[src/rtl/uart_rx_buffer.sv]
// rtl/uart_rx_buffer.sv - 8N1 UART receiver feeding a small first-word-fall-through FIFO
// Sticky overrun/framing flags record frames that were dropped or arrived corrupt.
module uart_rx_buffer #(
    parameter logic [23:0] CLOCKS_PER_BAUD = 24'd2604,
    parameter int          FIFO_LG         = 2
) (
    input  logic               i_clk,
    input  logic               i_reset,
    input  logic               i_uart_rx,
    input  logic               i_rd,
    input  logic               i_clr_err,
    output logic [7:0]         o_data,
    output logic               o_valid,
    output logic [FIFO_LG:0]   o_count,
    output logic               o_overrun,
    output logic               o_frame_err
);

    localparam int               DEPTH       = 1 << FIFO_LG;
    localparam logic [23:0]      HALF_RELOAD = (CLOCKS_PER_BAUD >> 1) - 24'd1;
    localparam logic [23:0]      FULL_RELOAD = CLOCKS_PER_BAUD - 24'd1;
    localparam logic [FIFO_LG:0] FULL_COUNT  = {1'b1, {FIFO_LG{1'b0}}};

    typedef enum logic [2:0] {
        S_IDLE,
        S_START,
        S_DATA,
        S_STOP,
        S_BREAK
    } state_t;

    logic               sync1_q;
    logic               rx_s_q;
    state_t             state_q;
    logic [23:0]        baud_q;
    logic [2:0]         bit_idx_q;
    logic [7:0]         shift_q;
    logic               push_q;

    logic [7:0]         mem_q [DEPTH];
    logic [FIFO_LG-1:0] wr_ptr_q, wr_ptr_d;
    logic [FIFO_LG-1:0] rd_ptr_q, rd_ptr_d;
    logic [FIFO_LG:0]   count_q, count_d;
    logic               overrun_q, overrun_d;
    logic               frame_err_q, frame_err_d;

    logic               baud_zero;
    logic               frame_evt;
    logic               pop;
    logic               full;
    logic               wr_en;
    logic               overrun_evt;

    always_ff @(posedge i_clk or posedge i_reset) begin
        if (i_reset) begin
            sync1_q <= 1'b1;
            rx_s_q  <= 1'b1;
        end else begin
            sync1_q <= i_uart_rx;
            rx_s_q  <= sync1_q;
        end
    end

    assign baud_zero = (baud_q == 24'd0);
    assign frame_evt = (state_q == S_STOP) && baud_zero && !rx_s_q;

    // Leaving STOP at mid-stop-bit lets a following start edge be caught at full baud.
    always_ff @(posedge i_clk or posedge i_reset) begin
        if (i_reset) begin
            state_q   <= S_IDLE;
            baud_q    <= 24'd0;
            bit_idx_q <= 3'd0;
            shift_q   <= 8'h00;
            push_q    <= 1'b0;
        end else begin
            push_q <= 1'b0;
            case (state_q)
                S_IDLE: begin
                    if (!rx_s_q) begin
                        baud_q  <= HALF_RELOAD;
                        state_q <= S_START;
                    end
                end
                S_START: begin
                    if (baud_zero) begin
                        baud_q <= FULL_RELOAD;
                        if (rx_s_q) begin
                            state_q <= S_IDLE;
                        end else begin
                            bit_idx_q <= 3'd0;
                            state_q   <= S_DATA;
                        end
                    end else begin
                        baud_q <= baud_q - 24'd1;
                    end
                end
                S_DATA: begin
                    if (baud_zero) begin
                        baud_q             <= FULL_RELOAD;
                        shift_q[bit_idx_q] <= rx_s_q;
                        if (bit_idx_q == 3'd7) begin
                            state_q <= S_STOP;
                        end else begin
                            bit_idx_q <= bit_idx_q + 3'd1;
                        end
                    end else begin
                        baud_q <= baud_q - 24'd1;
                    end
                end
                S_STOP: begin
                    if (baud_zero) begin
                        baud_q <= FULL_RELOAD;
                        if (rx_s_q) begin
                            push_q  <= 1'b1;
                            state_q <= S_IDLE;
                        end else begin
                            state_q <= S_BREAK;
                        end
                    end else begin
                        baud_q <= baud_q - 24'd1;
                    end
                end
                S_BREAK: begin
                    if (rx_s_q) begin
                        state_q <= S_IDLE;
                    end
                end
                default: state_q <= S_IDLE;
            endcase
        end
    end

    assign pop         = i_rd && (count_q != '0);
    assign full        = (count_q == FULL_COUNT);
    assign wr_en       = push_q && (!full || pop);
    assign overrun_evt = push_q && full && !pop;

    always_comb begin
        wr_ptr_d = wr_ptr_q;
        rd_ptr_d = rd_ptr_q;
        count_d  = count_q;
        if (wr_en) begin
            wr_ptr_d = wr_ptr_q + 1'b1;
        end
        if (pop) begin
            rd_ptr_d = rd_ptr_q + 1'b1;
        end
        if (wr_en && !pop) begin
            count_d = count_q + 1'b1;
        end else if (pop && !wr_en) begin
            count_d = count_q - 1'b1;
        end
        // A new error in the same cycle as the clear keeps the flag set.
        overrun_d   = (overrun_q & ~i_clr_err) | overrun_evt;
        frame_err_d = (frame_err_q & ~i_clr_err) | frame_evt;
    end

    always_ff @(posedge i_clk or posedge i_reset) begin
        if (i_reset) begin
            wr_ptr_q    <= '0;
            rd_ptr_q    <= '0;
            count_q     <= '0;
            overrun_q   <= 1'b0;
            frame_err_q <= 1'b0;
        end else begin
            wr_ptr_q    <= wr_ptr_d;
            rd_ptr_q    <= rd_ptr_d;
            count_q     <= count_d;
            overrun_q   <= overrun_d;
            frame_err_q <= frame_err_d;
        end
    end

    always_ff @(posedge i_clk) begin
        if (wr_en) begin
            mem_q[wr_ptr_q] <= shift_q;
        end
    end

    assign o_valid     = (count_q != '0);
    assign o_data      = o_valid ? mem_q[rd_ptr_q] : 8'h00;
    assign o_count     = count_q;
    assign o_overrun   = overrun_q;
    assign o_frame_err = frame_err_q;

endmodule
[config.mk]
export PLATFORM = asap7
export DESIGN_NAME = uart_rx_buffer
export DESIGN_NICKNAME = d
export VERILOG_FILES = /design/src/rtl/uart_rx_buffer.sv
export SDC_FILE = /design/constraint.sdc
export NUM_CORES = 1
export LEC_CHECK = 0
export BUFFER_PORTS_ARGS = -buffer_cell BUFx4_ASAP7_75t_R
export CORE_AREA = 2 2 10.2 16.5
export CORNER = WC
export CTS_BUF_LIST = BUFx8_ASAP7_75t_R
export CTS_CLUSTER_SIZE = 10
export DETAILED_ROUTE_END_ITERATION = 10
export DIE_AREA = 0 0 12.2 18.5
export GPL_TIMING_DRIVEN = 1
export PLACE_DENSITY = 0.75
export RECOVER_POWER = 100
export SYNTH_ARGS = -nofsm -noshare
export SYNTH_HDL_FRONTEND = slang
export SYNTH_SLANG_ARGS = --single-unit
[constraint.sdc]
# times in ps, capacitances in fF
create_clock -name i_clk -period 390 [get_ports i_clk]
set_input_delay 39 -clock i_clk [delete_from_list [all_inputs] [get_ports i_clk]]
set_output_delay 39 -clock i_clk [all_outputs]
set_load 3 [all_outputs]
# After elaboration in Yosys (flattened, before gate mapping)
# Memories as Yosys holds them, arrays and structs flattened.
# Index checks and enable logic that the tools add are counted.
[word_totals]
register_bits = 50
ram_bits = 32
inputBits = 5
out_inout_bits = 14
wordCells = 93
memories = 1
[op_classes]
n_addsub = 6
n_lt_le_gt_ge = 2
n_eq_ne = 14
n_mux = 28
bitwise_logic = 5
reduce_logical = 25
[memory_table]
columns = ["memory", "depth", "width", "read_ports", "rd_clocked_by_memory_dff", "write_ports", "line_no", "source"]
rows = [
  ["mem_q", 4, 8, 1, 0, 1, "40", "logic [7:0] mem_q [DEPTH];"],
]
[ops]
columns = ["cell", "count"]
rows = [
  ["24-bit two-way mux", 2],
  ["24-bit one-hot mux with 2 select lines", 1],
  ["3-bit two-way mux", 13],
  ["24-bit zero test", 1],
  ["24-bit by 1-bit subtractor with 24-bit output (second input constant)", 1],
  ["2-bit != test (second input constant)", 8],
  ["3-bit one-hot mux with 5 select lines", 1],
  ["3-bit == test (second input constant)", 3],
  ["1-bit logical AND", 9],
  ["8-bit bitwise mux", 1],
  ["8-bit two-way mux", 1],
  ["3-bit by 1-bit adder with 3-bit output (second input constant)", 2],
  ["3-bit by 2-bit == test with 1-bit output (second input constant)", 2],
  ["1-bit two-way mux", 6],
  ["3-bit one-hot mux with 2 select lines", 1],
  ["6-bit AND reduction", 1],
  ["2-bit nonzero test", 3],
  ["5-bit AND reduction", 1],
  ["2-bit by 1-bit adder with 2-bit output (second input constant)", 2],
  ["1-bit zero test", 4],
  ["3-bit by 4-bit less-than comparator with 1-bit output (second input constant)", 1],
  ["2-bit AND reduction", 2],
  ["1-bit demux with 3-bit select", 1],
  ["3-bit by 1-bit == test with 1-bit output (second input constant)", 1],
  ["other kinds (10)", 12],
]

# Longest topological paths before layout
# Gate-level depths: netlist (run 1).
[depth]
ltp_word = 8
depth_mapped = 8
ltp_nobuf = 5

# Worst setup path before layout (run 1)
# No wires, ideal clock.
[synth_timing]
path_type = "reg2reg"
from = "reg baud_q[0]"
to = "reg bit_idx_q[2]"
setup_time_ps = 35.4
arrival_ps = 397.1
path_slack_ps = -42.4
path_stages_with_launch = 6
n_path_buf = 1
synth_period_minus_slack_ps = 432.4
cell_sequence = "DFFASRHQNx1 > AND5x2 > AND4x2 > BUFx6f > AND5x1 > AO221x2"
[synth_via]
elab_chain_len = 3
elab_cells_between_ends = 4
classes_between = "eq/ne: 2; reduce/logical: 2"
[synth_lines]
columns = ["element", "line_no", "source"]
rows = [
  ["start, declared", "35", "logic [23:0] baud_q;"],
  ["start signal, assigned", "94", "baud_q <= baud_q - 24'd1;"],
  ["start signal, assigned", "107", "baud_q <= baud_q - 24'd1;"],
  ["start signal, assigned", "120", "baud_q <= baud_q - 24'd1;"],
  ["24-bit zero test (*)", "64", "assign baud_zero = (baud_q == 24'd0);"],
  ["2-bit != test (no line)", "-", ""],
  ["5-bit AND reduction (no line) (*)", "-", ""],
  ["end signal, assigned", "104", "bit_idx_q <= bit_idx_q + 3'd1;"],
  ["end, declared", "36", "logic [2:0] bit_idx_q;"],
]
# Mark *: on every way between the ends. The rest lies on a longest branch, timed or not.
# A chain may end at the register's enable or synchronous reset.

# Worst setup path after layout (run 1)
[layout_timing]
from = "reg rd_ptr_q[1]"
to = "out o_data[0]"
[layout_via]
elab_chain_len = 2
[layout_lines]
columns = ["element", "line_no", "source"]
rows = [
  ["start, declared", "42", "logic [FIFO_LG-1:0] rd_ptr_q, rd_ptr_d;"],
  ["start signal, assigned", "167", "rd_ptr_q <= rd_ptr_d;"],
  ["memory read 4 x 8 bit", "-", ""],
  ["8-bit two-way mux", "181", "assign o_data = o_valid ? mem_q[rd_ptr_q] : 8'h00;"],
  ["end, declared", "12", "output logic [7:0] o_data,"],
]
# Every way passes these cells.

==> results by group, run 1 <==
Status
  • Status: complete, but fails checks
  • Failing checks: max-slew violations, negative setup slack

STA
  • Final setup viols: 29
  • Max-slew headroom: -0.1131
  • RSZ-0062 raised after global routing: true
  • Final Skew: 4.668 ps
  • Worst Slack Setup Final: -31.49 ps
  • Hold Fails Final Rpt: 0
  • Worst-Margin Slew: 356.2 ps
  • Slew Limit Fails: 28
  • Fmax: 2373 MHz
  • Hold WS: 16.66 ps
  • Period minus WS final: 421.5 ps
  • Final period util: 1.081

Worst setup path
  • Crit. End Element: output pin
  • CP peak stage delay: 88 ps
  • R2R setup slack: -18 ps
  • FF-to-FF Start: baud_q[4]$_DFFE_PP0P_
  • Reg2reg end: shift_q[2]$_DFFE_PP0P_
  • Reg2Reg Depth: 6
  • Critical Path AT: 382 ps
  • CP startpoint kind: flop
  • CP Cell Sequence: BUFx3 > BUFx6f > NAND2x1 > OA211x2 > OA21x2 > BUFx6f
  • Slowest CP cell: DFFASRHQNx1
  • Setup CP Type: flop to output pin
  • Critical path peak fanout: 8
  • Worst endpoint required time: 351 ps
  • Cell repeated most along the worst path: BUFx6f
  • Critical path buffer and inverter count: 3
  • Kind of cell adding the most delay to the critical path: buffers and inverters

Floorplanning
  • Initial Utilization: 0.5541
  • Core area: 115.9 µm²
  • Chip Height: 18.50 µm
  • I/O pin count: 19
  • Chip Width: 12.20 µm
  • Die ar.: 225.7 µm²
  • Cell row count: 53

Detailed routing
  • Drt first-iter violations: 98
  • Routed wire per std cell: 1.796 µm
  • Drt drc: 0
  • Routed vias: 4550
  • Vias/cell: 6.491
  • Number of routed nets with antenna violations: 0
  • Final wirelength: 1259 µm
  • Pre-Repair DR Iteration Count: 3

Flow run
  • Max Cap Viol: 0

Pwr
  • Peak supply drop: 1.729 mV
  • LEAKAGE: 1073 nW
  • Sw Share: 0.3018
  • Internal power: 0.0002569 W
  • Comb pwr share: 0.194
  • Flop pwr share: 0.422
  • Switching power: 0.0001115 W
  • Clock share of power: 0.384
  • Pwr per Cell Area: 4701 nW/µm²

Yosys
  • Largest area contributor in the netlist: DFFASRHQNx1
  • Synth Cell Area: 64.23 µm²
  • Synth top area share: 0.2951
  • Most common cell in the synthesized netlist: INVx1
  • Cells after Synth: 468
  • Synth Flop Type: DFFASRHQNx1
  • Register area share after synthesis: 0.4404
  • Async SR Flop Fraction: 0.6098
  • Mean post-synth cell area: 0.1372 µm²
  • Area contributors post-synth: DFFASRHQNx1, DFFHQNx1, OA21x2
  • Synth unique cells: 36
  • YS warnings: 1
  • Flops & latches, synth: 82
  • Most frequent cells after synthesis: INVx1, DFFASRHQNx1, NAND2x1, OA21x2, AND3x1

CTS
  • CTS tree: built
  • Clk buf depth: 2
  • Worst-Skew Late Latency: 78 ps
  • Root buf cell: BUFx8
  • Clk pin slew, worst setup/hold paths: 25 ps
  • Clock sinks: 82
  • TritonCTS buffer count: 9
  • H-tree levels: 3

Layout
  • Synth-to-layout area growth: 22.38%
  • Layout Nets: 595
  • # diodes: 0
  • Layout cell share with drive strength beyond 1: 0.3849

Global route
  • Vias in the first global route: 4441
  • Global-route wire length before repair: 2042 µm
  • Grt ovf: 0
  • Largest net degree at the start of global routing: 28
  • Gr usage total: 0.06890

Placed design
  • Port bufs: 18
  • Final Wtd Congestion: 0.5657
  • Place WS: -9.898 ps
  • Post-detail-place hpwl: 932.4 µm

Hold path
  • Hold endpoint: rd_ptr_q[0]$_DFFE_PP0P_
  • Hold path depth: 3
  • Hold Crit Class: input pin to flop
  • Hold wc startpoint: i_rd
[layout by cell type (no fill, tap or decap), types with 3 or more instances in the layout]
cell type	n
NOR2x1	9
AND4x1	15
AO21x2	3
BUFx4	10
OA21x2	44
BUFx2	56
INVx3	3
AOI21x1	26
OR3x1	7
OAI21x1	16
INVx1	54
BUFx4f	4
OR4x1	3
AO221x1	3
XNOR2x2	7
TIEHIx1	50
AND5x1	4
NAND2x2	3
DFFASRHQNx1	50
BUFx6f	14
AND3x1	32
AO21x1	12
NAND2x1	45
BUFx8	9
BUFx3	6
OA211x2	18
DFFHQNx1	32
AND2x2	31
AND5x2	5
[worst max-delay path by stage]
stage	from	end	slack (ps)	cells past startpoint
after floorplan	baud_q[0]$_DFFE_PP0P_	shift_q[2]$_DFFE_PP0P_	-39	6
after global placement	baud_q[3]$_DFFE_PP0P_	baud_q[21]$_DFFE_PP0P_	-4	6
after detailed placement	baud_q[4]$_DFFE_PP0P_	shift_q[6]$_DFFE_PP0P_	-10	6
after CTS	rd_ptr_q[1]$_DFFE_PP0P_	o_data[7]	-28	6
after global routing	rd_ptr_q[1]$_DFFE_PP0P_	o_data[0]	-44	6
final	rd_ptr_q[1]$_DFFE_PP0P_	o_data[0]	-31	6
[sequential cells by signal, indices dropped and copies added (netlist names)]
register and flops:
push_q 1, state_q 3, bit_idx_q 3, mem_q 32, shift_q 8, sync1_q 1
rd_ptr_q 2, o_frame_err 1, rx_s_q 1, wr_ptr_q 2, baud_q 24, o_overrun 1
o_count 3
[kinds of logic (layout without fill, tap and decap cells)]
kind of cell,count (synthesis),count (layout),share of synthesized area
AOI/OAI and AO/OA,128,128,0.2209
xor gates and xnor gates,8,8,0.01998
buffers and inverters,84,162,0.07355
DFF,82,82,0.4404
other,1,50,0.0006810
and+or+nand+nor,165,165,0.2445
[area by class of cell]
type / instances / area, µm²
Clock buffer: 9 / 1.575
Multi-Input combinational cell: 301 / 32.12
Timing Repair Buffer: 91 / 8.340
Inverter: 55 / 2.420
Sequential cell: 82 / 28.29
Tie cell: 50 / 2.187
Clock inverter: 7 / 0.5832
Fill cell: 620 / 37.31
Tap cell: 106 / 3.091
[power by group through the flow]
stage | logic (W) | clock network [W] | registers, W
3_5_place_dp | 0.0000534 | 0 | 0.000160
6_report | 0.0000717 | 0.000142 | 0.000156
4_1_cts | 0.0000715 | 0.000143 | 0.000156
3_3_place_gp | 0.0000526 | 0 | 0.000160
5_1_grt | 0.0000744 | 0.000150 | 0.000156
2_1_floorplan | 0.0000466 | 0 | 0.000161
[through the flow]
stage          setup TNS (ps)  power (W)  cell area [µm²]  instances    util
4_1_cts                -376.7  0.0003702            78.51        700  0.6774
3_3_place_gp           -13.89  0.0002126            73.83        671  0.6370
5_1_grt                -654.0  0.0003807            78.60        701  0.6781
6_report               -381.7  0.0003695            78.60        701  0.6781
3_5_place_dp           -74.01  0.0002134            73.83        671  0.6370
2_1_floorplan          -639.9  0.0002076            66.75        517       -
[metal layers]
metal,global-route usage,routed length [µm],share of wire
M2,0.1108,372,0.30
M3,0.1830,814,0.65
M4,0.01374,49,0.039
M5,0.01749,22,0.017
M6,0,0,0
M7,0,0,0
[worst register-to-register path, delay by kind of cell, from the launching register on]
family                 cells  stage delay [ps]
AOI/OAI and AO/OA          1               21
buffers and inverters      1               42
DFF                        1               93
and+or+nand+nor            4              221
[timing repair]
action | in CTS | in global routing
gates resized for setup | 34 | 6
gates cloned | 4 | 0
hold endpoints to repair | 3 | 1
endpoints found under the setup margin | 30 | 48
setup buffers | 6 | 0
hold buffers | 3 | 1
pin swaps | 11 | 7
(Power assumes the default switching activity.)
==> run 2, diff against run 1 <==
--- a/config.mk
+++ b/config.mk
@@ -5,7 +5,7 @@
 export SDC_FILE = /design/constraint.sdc
 export NUM_CORES = 1
 export LEC_CHECK = 0
-export BUFFER_PORTS_ARGS = -buffer_cell BUFx4_ASAP7_75t_R
+export BUFFER_PORTS_ARGS = -buffer_cell BUFx2_ASAP7_75t_R
 export CORE_AREA = 2 2 10.2 16.5
 export CORNER = WC
 export CTS_BUF_LIST = BUFx8_ASAP7_75t_R
==> run 2 against run 1 <==
The flow finishes with violations (negative setup slack). Sequential share of layout area rose by 0.10 points. Sequential power is essentially flat. Sequential cell count is the same. Worst setup slack improved by 10 ps. Total power rose by 1.7%. Non-clock buffer count is 2 lower. Global-route usage down 0.29 points. Die area is the same. Cell count fell by 0.29%. Combinational power increased by 7.9%. Clock power about the same. Highest routed layer unchanged.
==> results by group, run 2 (synthesized netlist as in run 1, its figures left out) <==
Worst setup path
  • Critical path buffer and inverter count: 3
  • Setup CP Type: flop to output pin
  • CP Cell Sequence: BUFx6f > BUFx6f > OA211x2 > OA21x2 > BUFx3
  • CP startpoint kind: flop
  • Slowest CP cell: DFFASRHQNx1
  • CP peak stage delay: 93 ps
  • Critical path peak fanout: 16
  • Crit. End Element: output pin
  • Kind of cell adding the most delay to the critical path: buffers and inverters
  • Cell repeated most along the worst path: BUFx6f
  • Critical Path AT: 372 ps
  • Worst endpoint required time: 351 ps

Pwr
  • Peak supply drop: 2.057 mV
  • Pwr per Cell Area: 4794 nW/µm²
  • LEAKAGE: 1057 nW

Status
  • Status: complete, but fails checks
  • Failing checks: negative setup slack

Layout
  • Layout cell share with drive strength beyond 1: 0.3912
  • Finished Core Util: 0.6762
  • Layout Nets: 593
  • Most common cell after layout, fill and taps aside: BUFx2
  • Largest regs: mem_q x32, baud_q x24, shift_q x8
  • Design area: 78.38 µm²
  • Highest-count cells in the layout ignoring fill and taps: BUFx2, INVx1, DFFASRHQNx1, TIEHIx1, OA21x2
  • Number of flip-flops in the largest register: 32
  • Biggest register: mem_q
  • Synth-to-layout area growth: 22.04%
  • Fillers: 635
  • # diodes: 0

CTS
  • Clk pin slew, worst setup/hold paths: 26 ps
  • H-tree levels: 3
  • TritonCTS buffer count: 9
  • CTS tree: built
  • Clock sinks: 82
  • Worst-Skew Late Latency: 78 ps
  • Clk buf depth: 2
  • Root buf cell: BUFx8

Placed design
  • DP Area: 73.12 µm²
  • Post-detail-place hpwl: 925.8 µm
  • Final Wtd Congestion: 0.5615
  • Port bufs: 18

Detailed routing
  • Highest metal used: M5
  • M4 wire length: 56 µm
  • Routed vias: 4577
  • Drt first-iter violations: 122
  • Vias/cell: 6.548
  • Number of routed nets with antenna violations: 0
  • Routed wire per std cell: 1.783 µm
  • M3 WL: 790 µm
  • Drt drc: 0
  • Final wirelength: 1246 µm
  • Pre-Repair DR Iteration Count: 4
  • M2 wire length: 374 µm

STA
  • Slew Limit Fails: 0
  • Final setup viols: 26
  • Hold Fails Final Rpt: 0
  • Worst-Margin Slew: 286.7 ps
  • Max-slew headroom: 0.1041
  • Final Skew: 5.175 ps
  • Fmax: 2433 MHz
  • Worst Slack Setup Final: -21.02 ps
  • Period minus WS final: 411.0 ps
  • RSZ-0062 raised after global routing: true
  • Final period util: 1.054

Global route
  • Vias in the first global route: 4354
  • Gr usage total: 0.06598
  • Largest net degree at the start of global routing: 34
  • Global-route wire length before repair: 1973 µm
  • Grt ovf: 0

Hold path
  • Hold Crit Class: input pin to flop

Floorplanning
  • I/O pin count: 19
  • Cell row count: 53
  • Initial Utilization: 0.5541
  • Chip Height: 18.50 µm
  • Die ar.: 225.7 µm²
  • Chip Width: 12.20 µm
  • Core area: 115.9 µm²

Flow run
  • Max Cap Viol: 0
## run 2: area by class of cell
| cell class | count | area (µm²) | area share |
|---|---|---|---|
| Clock buffer | 9 | 1.575 | 0.02009 |
| Clock inverter | 7 | 0.5978 | 0.007626 |
| Inverter | 55 | 2.420 | 0.03088 |
| Multi-Input combinational cell | 301 | 32.32 | 0.4124 |
| Sequential cell | 82 | 28.29 | 0.3609 |
| Tap cell | 106 | 3.091 | 0.03943 |
| Tie cell | 50 | 2.187 | 0.02790 |
| Timing Repair Buffer | 89 | 7.902 | 0.1008 |
## run 2: tightest hold or removal path, stage by stage
cell	delay, ps
BUFx2	23
BUFx2	26
BUFx2	27
## run 2: repair_timing
action,4_1_cts,5_1_grt
hold buffers,5,0
setup endpoints to repair,21,41
cloned,1,3
pin swaps,5,9
setup buffers,2,3
gates resized for setup,20,30
hold endpoints to repair,21,0
## run 2: through the flow
| stage | worst slack, ps | setup TNS (ps) | hold slack, ps | cells | power (W) |
|---|---|---|---|---|---|
| finish | -21.02 | -293.4 | 13.27 | 699 | 0.0003758 |
| global route | -32.04 | -523.0 | 8.388 | 699 | 0.0003884 |
| CTS | -19.41 | -261.1 | 10.27 | 693 | 0.0003553 |
| detailed placement | -12.78 | -77.98 | 45.98 | 669 | 0.0002125 |
| global placement | -9.807 | -37.30 | 45.89 | 669 | 0.0002122 |
| floorplan | -38.98 | -639.9 | 20.14 | 517 | 0.0002076 |
## run 2: per-layer routing
layer / GRT usage / vias up
M3: 0.1700 / 185
M7: 0 / -
M4: 0.01374 / 32
M5: 0.01820 / 0
M6: 0 / 0
M1: - / 1785
M2: 0.1107 / 2575
## run 2: power by group
part           internal [W]  switching [W]   total, W
clock network     0.0000685      0.0000739   0.000142
registers          0.000154     0.00000144   0.000156
logic             0.0000383      0.0000383  0.0000774
## run 2: path summary, 6_finish.rpt
check / slack, ps / endpoint / depth (start not counted) / startpoint
setup / recovery: -21 / o_data[0] / 5 / rd_ptr_q[1]$_DFFE_PP0P_
hold / removal: 13 / sync1_q$_DFF_PP1_ / 3 / i_uart_rx
setup reg to reg: -18 / baud_q[20]$_DFFE_PP0P_ / 6 / baud_q[4]$_DFFE_PP0P_
hold reg to reg: 68 / rx_s_q$_DFF_PP1_ / 1 / sync1_q$_DFF_PP1_
max in group asynchronous: 112 / shift_q[3]$_DFFE_PP0P_ / 4 / i_reset
min in group asynchronous: 63 / o_count[2]$_DFFE_PP0P_ / 3 / i_reset
==> run 3, diff against run 2 <==
--- a/config.mk
+++ b/config.mk
@@ -15,6 +15,7 @@
 export GPL_TIMING_DRIVEN = 1
 export PLACE_DENSITY = 0.75
 export RECOVER_POWER = 100
+export SETUP_SLACK_MARGIN = 20.0
 export SYNTH_ARGS = -nofsm -noshare
 export SYNTH_HDL_FRONTEND = slang
 export SYNTH_SLANG_ARGS = --single-unit
==> run 3 against run 2 <==
The run ends with max-slew violations, negative setup slack unresolved. Worst setup slack better by 0.99 ps. Critical path depth is 1 higher. Clock skew is 0.48 ps lower. Wire length is 2.8% lower. Largest power group unchanged.
==> results by group, run 3 (synthesized netlist as in run 1, its figures left out) <==
Worst setup path
  • Setup CP Type: flop to flop
  • Critical path peak fanout: 6
  • Slowest CP cell: DFFASRHQNx1
  • CP Cell Sequence: AND5x2 > AND4x2 > BUFx6f > AND3x4 > AND3x1 > AO21x2
  • Worst endpoint required time: 436 ps
  • Crit. End Element: flop
  • Reg2Reg Depth: 6
  • CP peak stage delay: 93 ps
  • Kind of cell adding the most delay to the critical path: simple AND/OR/NAND/NOR gates
  • FF-to-FF Start: baud_q[4]$_DFFE_PP0P_
  • CP startpoint kind: flop
  • R2R setup slack: -20 ps
  • Reg2reg end: baud_q[20]$_DFFE_PP0P_
  • Critical path buffer and inverter count: 1
  • Critical Path AT: 456 ps

Layout
  • Multi-input logic area: 32.35 µm²
  • Finished Layout Cells: 697
  • Sequential cell area: 28.29 µm²
  • Number of flip-flops in the largest register: 32
  • Most common cell after layout, fill and taps aside: BUFx2
  • Layout cell share with drive strength beyond 1: 0.3824
  • Finished Core Util: 0.6714
  • Largest regs: mem_q x32, baud_q x24, shift_q x8
  • Synth-to-layout area growth: 21.18%
  • Layout Nets: 591
  • Highest-count cells in the layout ignoring fill and taps: BUFx2, INVx1, DFFASRHQNx1, TIEHIx1
  • # diodes: 0
  • Fillers: 604
  • Biggest register: mem_q

CTS
  • Worst-Skew Late Latency: 77 ps
  • Clock sinks: 82
  • CTS tree: built
  • TritonCTS buffer count: 9
  • Root buf cell: BUFx8
  • H-tree levels: 3
  • Clk pin slew, worst setup/hold paths: 25 ps
  • Clk buf depth: 2

STA
  • Fmax: 2439 MHz
  • Final setup viols: 28
  • Hold WS: 13.70 ps
  • RSZ-0062 raised after global routing: true
  • Worst Slack Setup Final: -20.02 ps
  • Final Skew: 4.698 ps
  • Max-slew headroom: -0.02692
  • Worst-Margin Slew: 328.6 ps
  • Period minus WS final: 410.0 ps
  • Hold Fails Final Rpt: 0
  • Final period util: 1.051
  • Slew Limit Fails: 26

Floorplanning
  • Core area: 115.9 µm²
  • I/O pin count: 19
  • Chip Width: 12.20 µm
  • Chip Height: 18.50 µm
  • Initial Utilization: 0.5541
  • Die ar.: 225.7 µm²
  • Cell row count: 53

Pwr
  • LEAKAGE: 1050 nW
  • Pwr per Cell Area: 4441 nW/µm²
  • Total Power: 0.0003456 W
  • Peak supply drop: 1.912 mV

Detailed routing
  • Routed vias: 4474
  • Number of routed nets with antenna violations: 0
  • Drt drc: 0
  • Drt first-iter violations: 91
  • Final wirelength: 1211 µm
  • Pre-Repair DR Iteration Count: 4
  • Routed wire per std cell: 1.737 µm
  • Vias/cell: 6.419

Hold path
  • Hold Crit Class: input pin to flop
  • Hold path depth: 3
  • Hold endpoint: sync1_q$_DFF_PP1_
  • Hold wc startpoint: i_uart_rx

Placed design
  • Post-Place Cells: 668
  • Port bufs: 18
  • Post-detail-place hpwl: 937.8 µm
  • Final Wtd Congestion: 0.5650
  • Place WS: -11.75 ps

Global route
  • Global-route wire length before repair: 2017 µm
  • Largest net degree at the start of global routing: 34
  • Grt ovf: 0
  • Vias in the first global route: 4381
  • Gr usage total: 0.06678

Status
  • Status: complete, but fails checks
  • Failing checks: max-slew violations, negative setup slack

Flow run
  • Max Cap Viol: 0
[run 3: routing by layer]
metal / global-route usage / vias to the layer above / wire [µm]
M5: 0.01608 / 0 / 27
M3: 0.1709 / 178 / 751
M7: 0 / - / 0
M2: 0.1172 / 2484 / 375
M1: - / 1781 / -
M4: 0.01216 / 31 / 56
M6: 0 / 0 / 0
[run 3: final cells by class]
cell class,count,area share
Multi-Input combinational cell,301,0.4157
Sequential cell,82,0.3634
Timing Repair Buffer,87,0.09573
Tap cell,106,0.03972
Inverter,55,0.03110
Tie cell,50,0.02810
Clock buffer,9,0.02023
Clock inverter,7,0.005995
[run 3: tightest hold or removal path: stages]
cell,delay [ps]
BUFx2,23
BUFx2,26
BUFx2,26
[run 3: worst max path at each step]
stage | start | to | slack, ps | depth (start not counted)
3_3_place_gp | baud_q[3]$_DFFE_PP0P_ | baud_q[21]$_DFFE_PP0P_ | -6 | 6
3_5_place_dp | baud_q[4]$_DFFE_PP0P_ | baud_q[21]$_DFFE_PP0P_ | -12 | 6
2_1_floorplan | baud_q[0]$_DFFE_PP0P_ | shift_q[2]$_DFFE_PP0P_ | -39 | 6
6_report | baud_q[4]$_DFFE_PP0P_ | baud_q[20]$_DFFE_PP0P_ | -20 | 6
4_1_cts | baud_q[4]$_DFFE_PP0P_ | shift_q[2]$_DFFE_PP0P_ | -18 | 6
5_1_grt | baud_q[4]$_DFFE_PP0P_ | shift_q[2]$_DFFE_PP0P_ | -31 | 6
[run 3: metrics by stage]
step,setup TNS (ps),area [µm²]
2_1_floorplan,-638.1,67.21
3_3_place_gp,-17.85,73.24
3_5_place_dp,-73.60,73.24
4_1_cts,-292.8,77.43
5_1_grt,-554.2,77.83
6_report,-316.7,77.83
[run 3: where the power goes]
part | internal [W] | switching (W)
clock | 0.0000662 | 0.0000687
sequential | 0.000154 | 0.00000141
combinational | 0.0000243 | 0.0000295
[run 3: timing repair]
item                       CTS  global route
setup endpoints to repair   43            62
pin swaps                   12            10
setup buffers                3             5
hold endpoints to repair     3             0
hold buffers                 4             0
cloned                       1             0
gates resized for setup     32             9
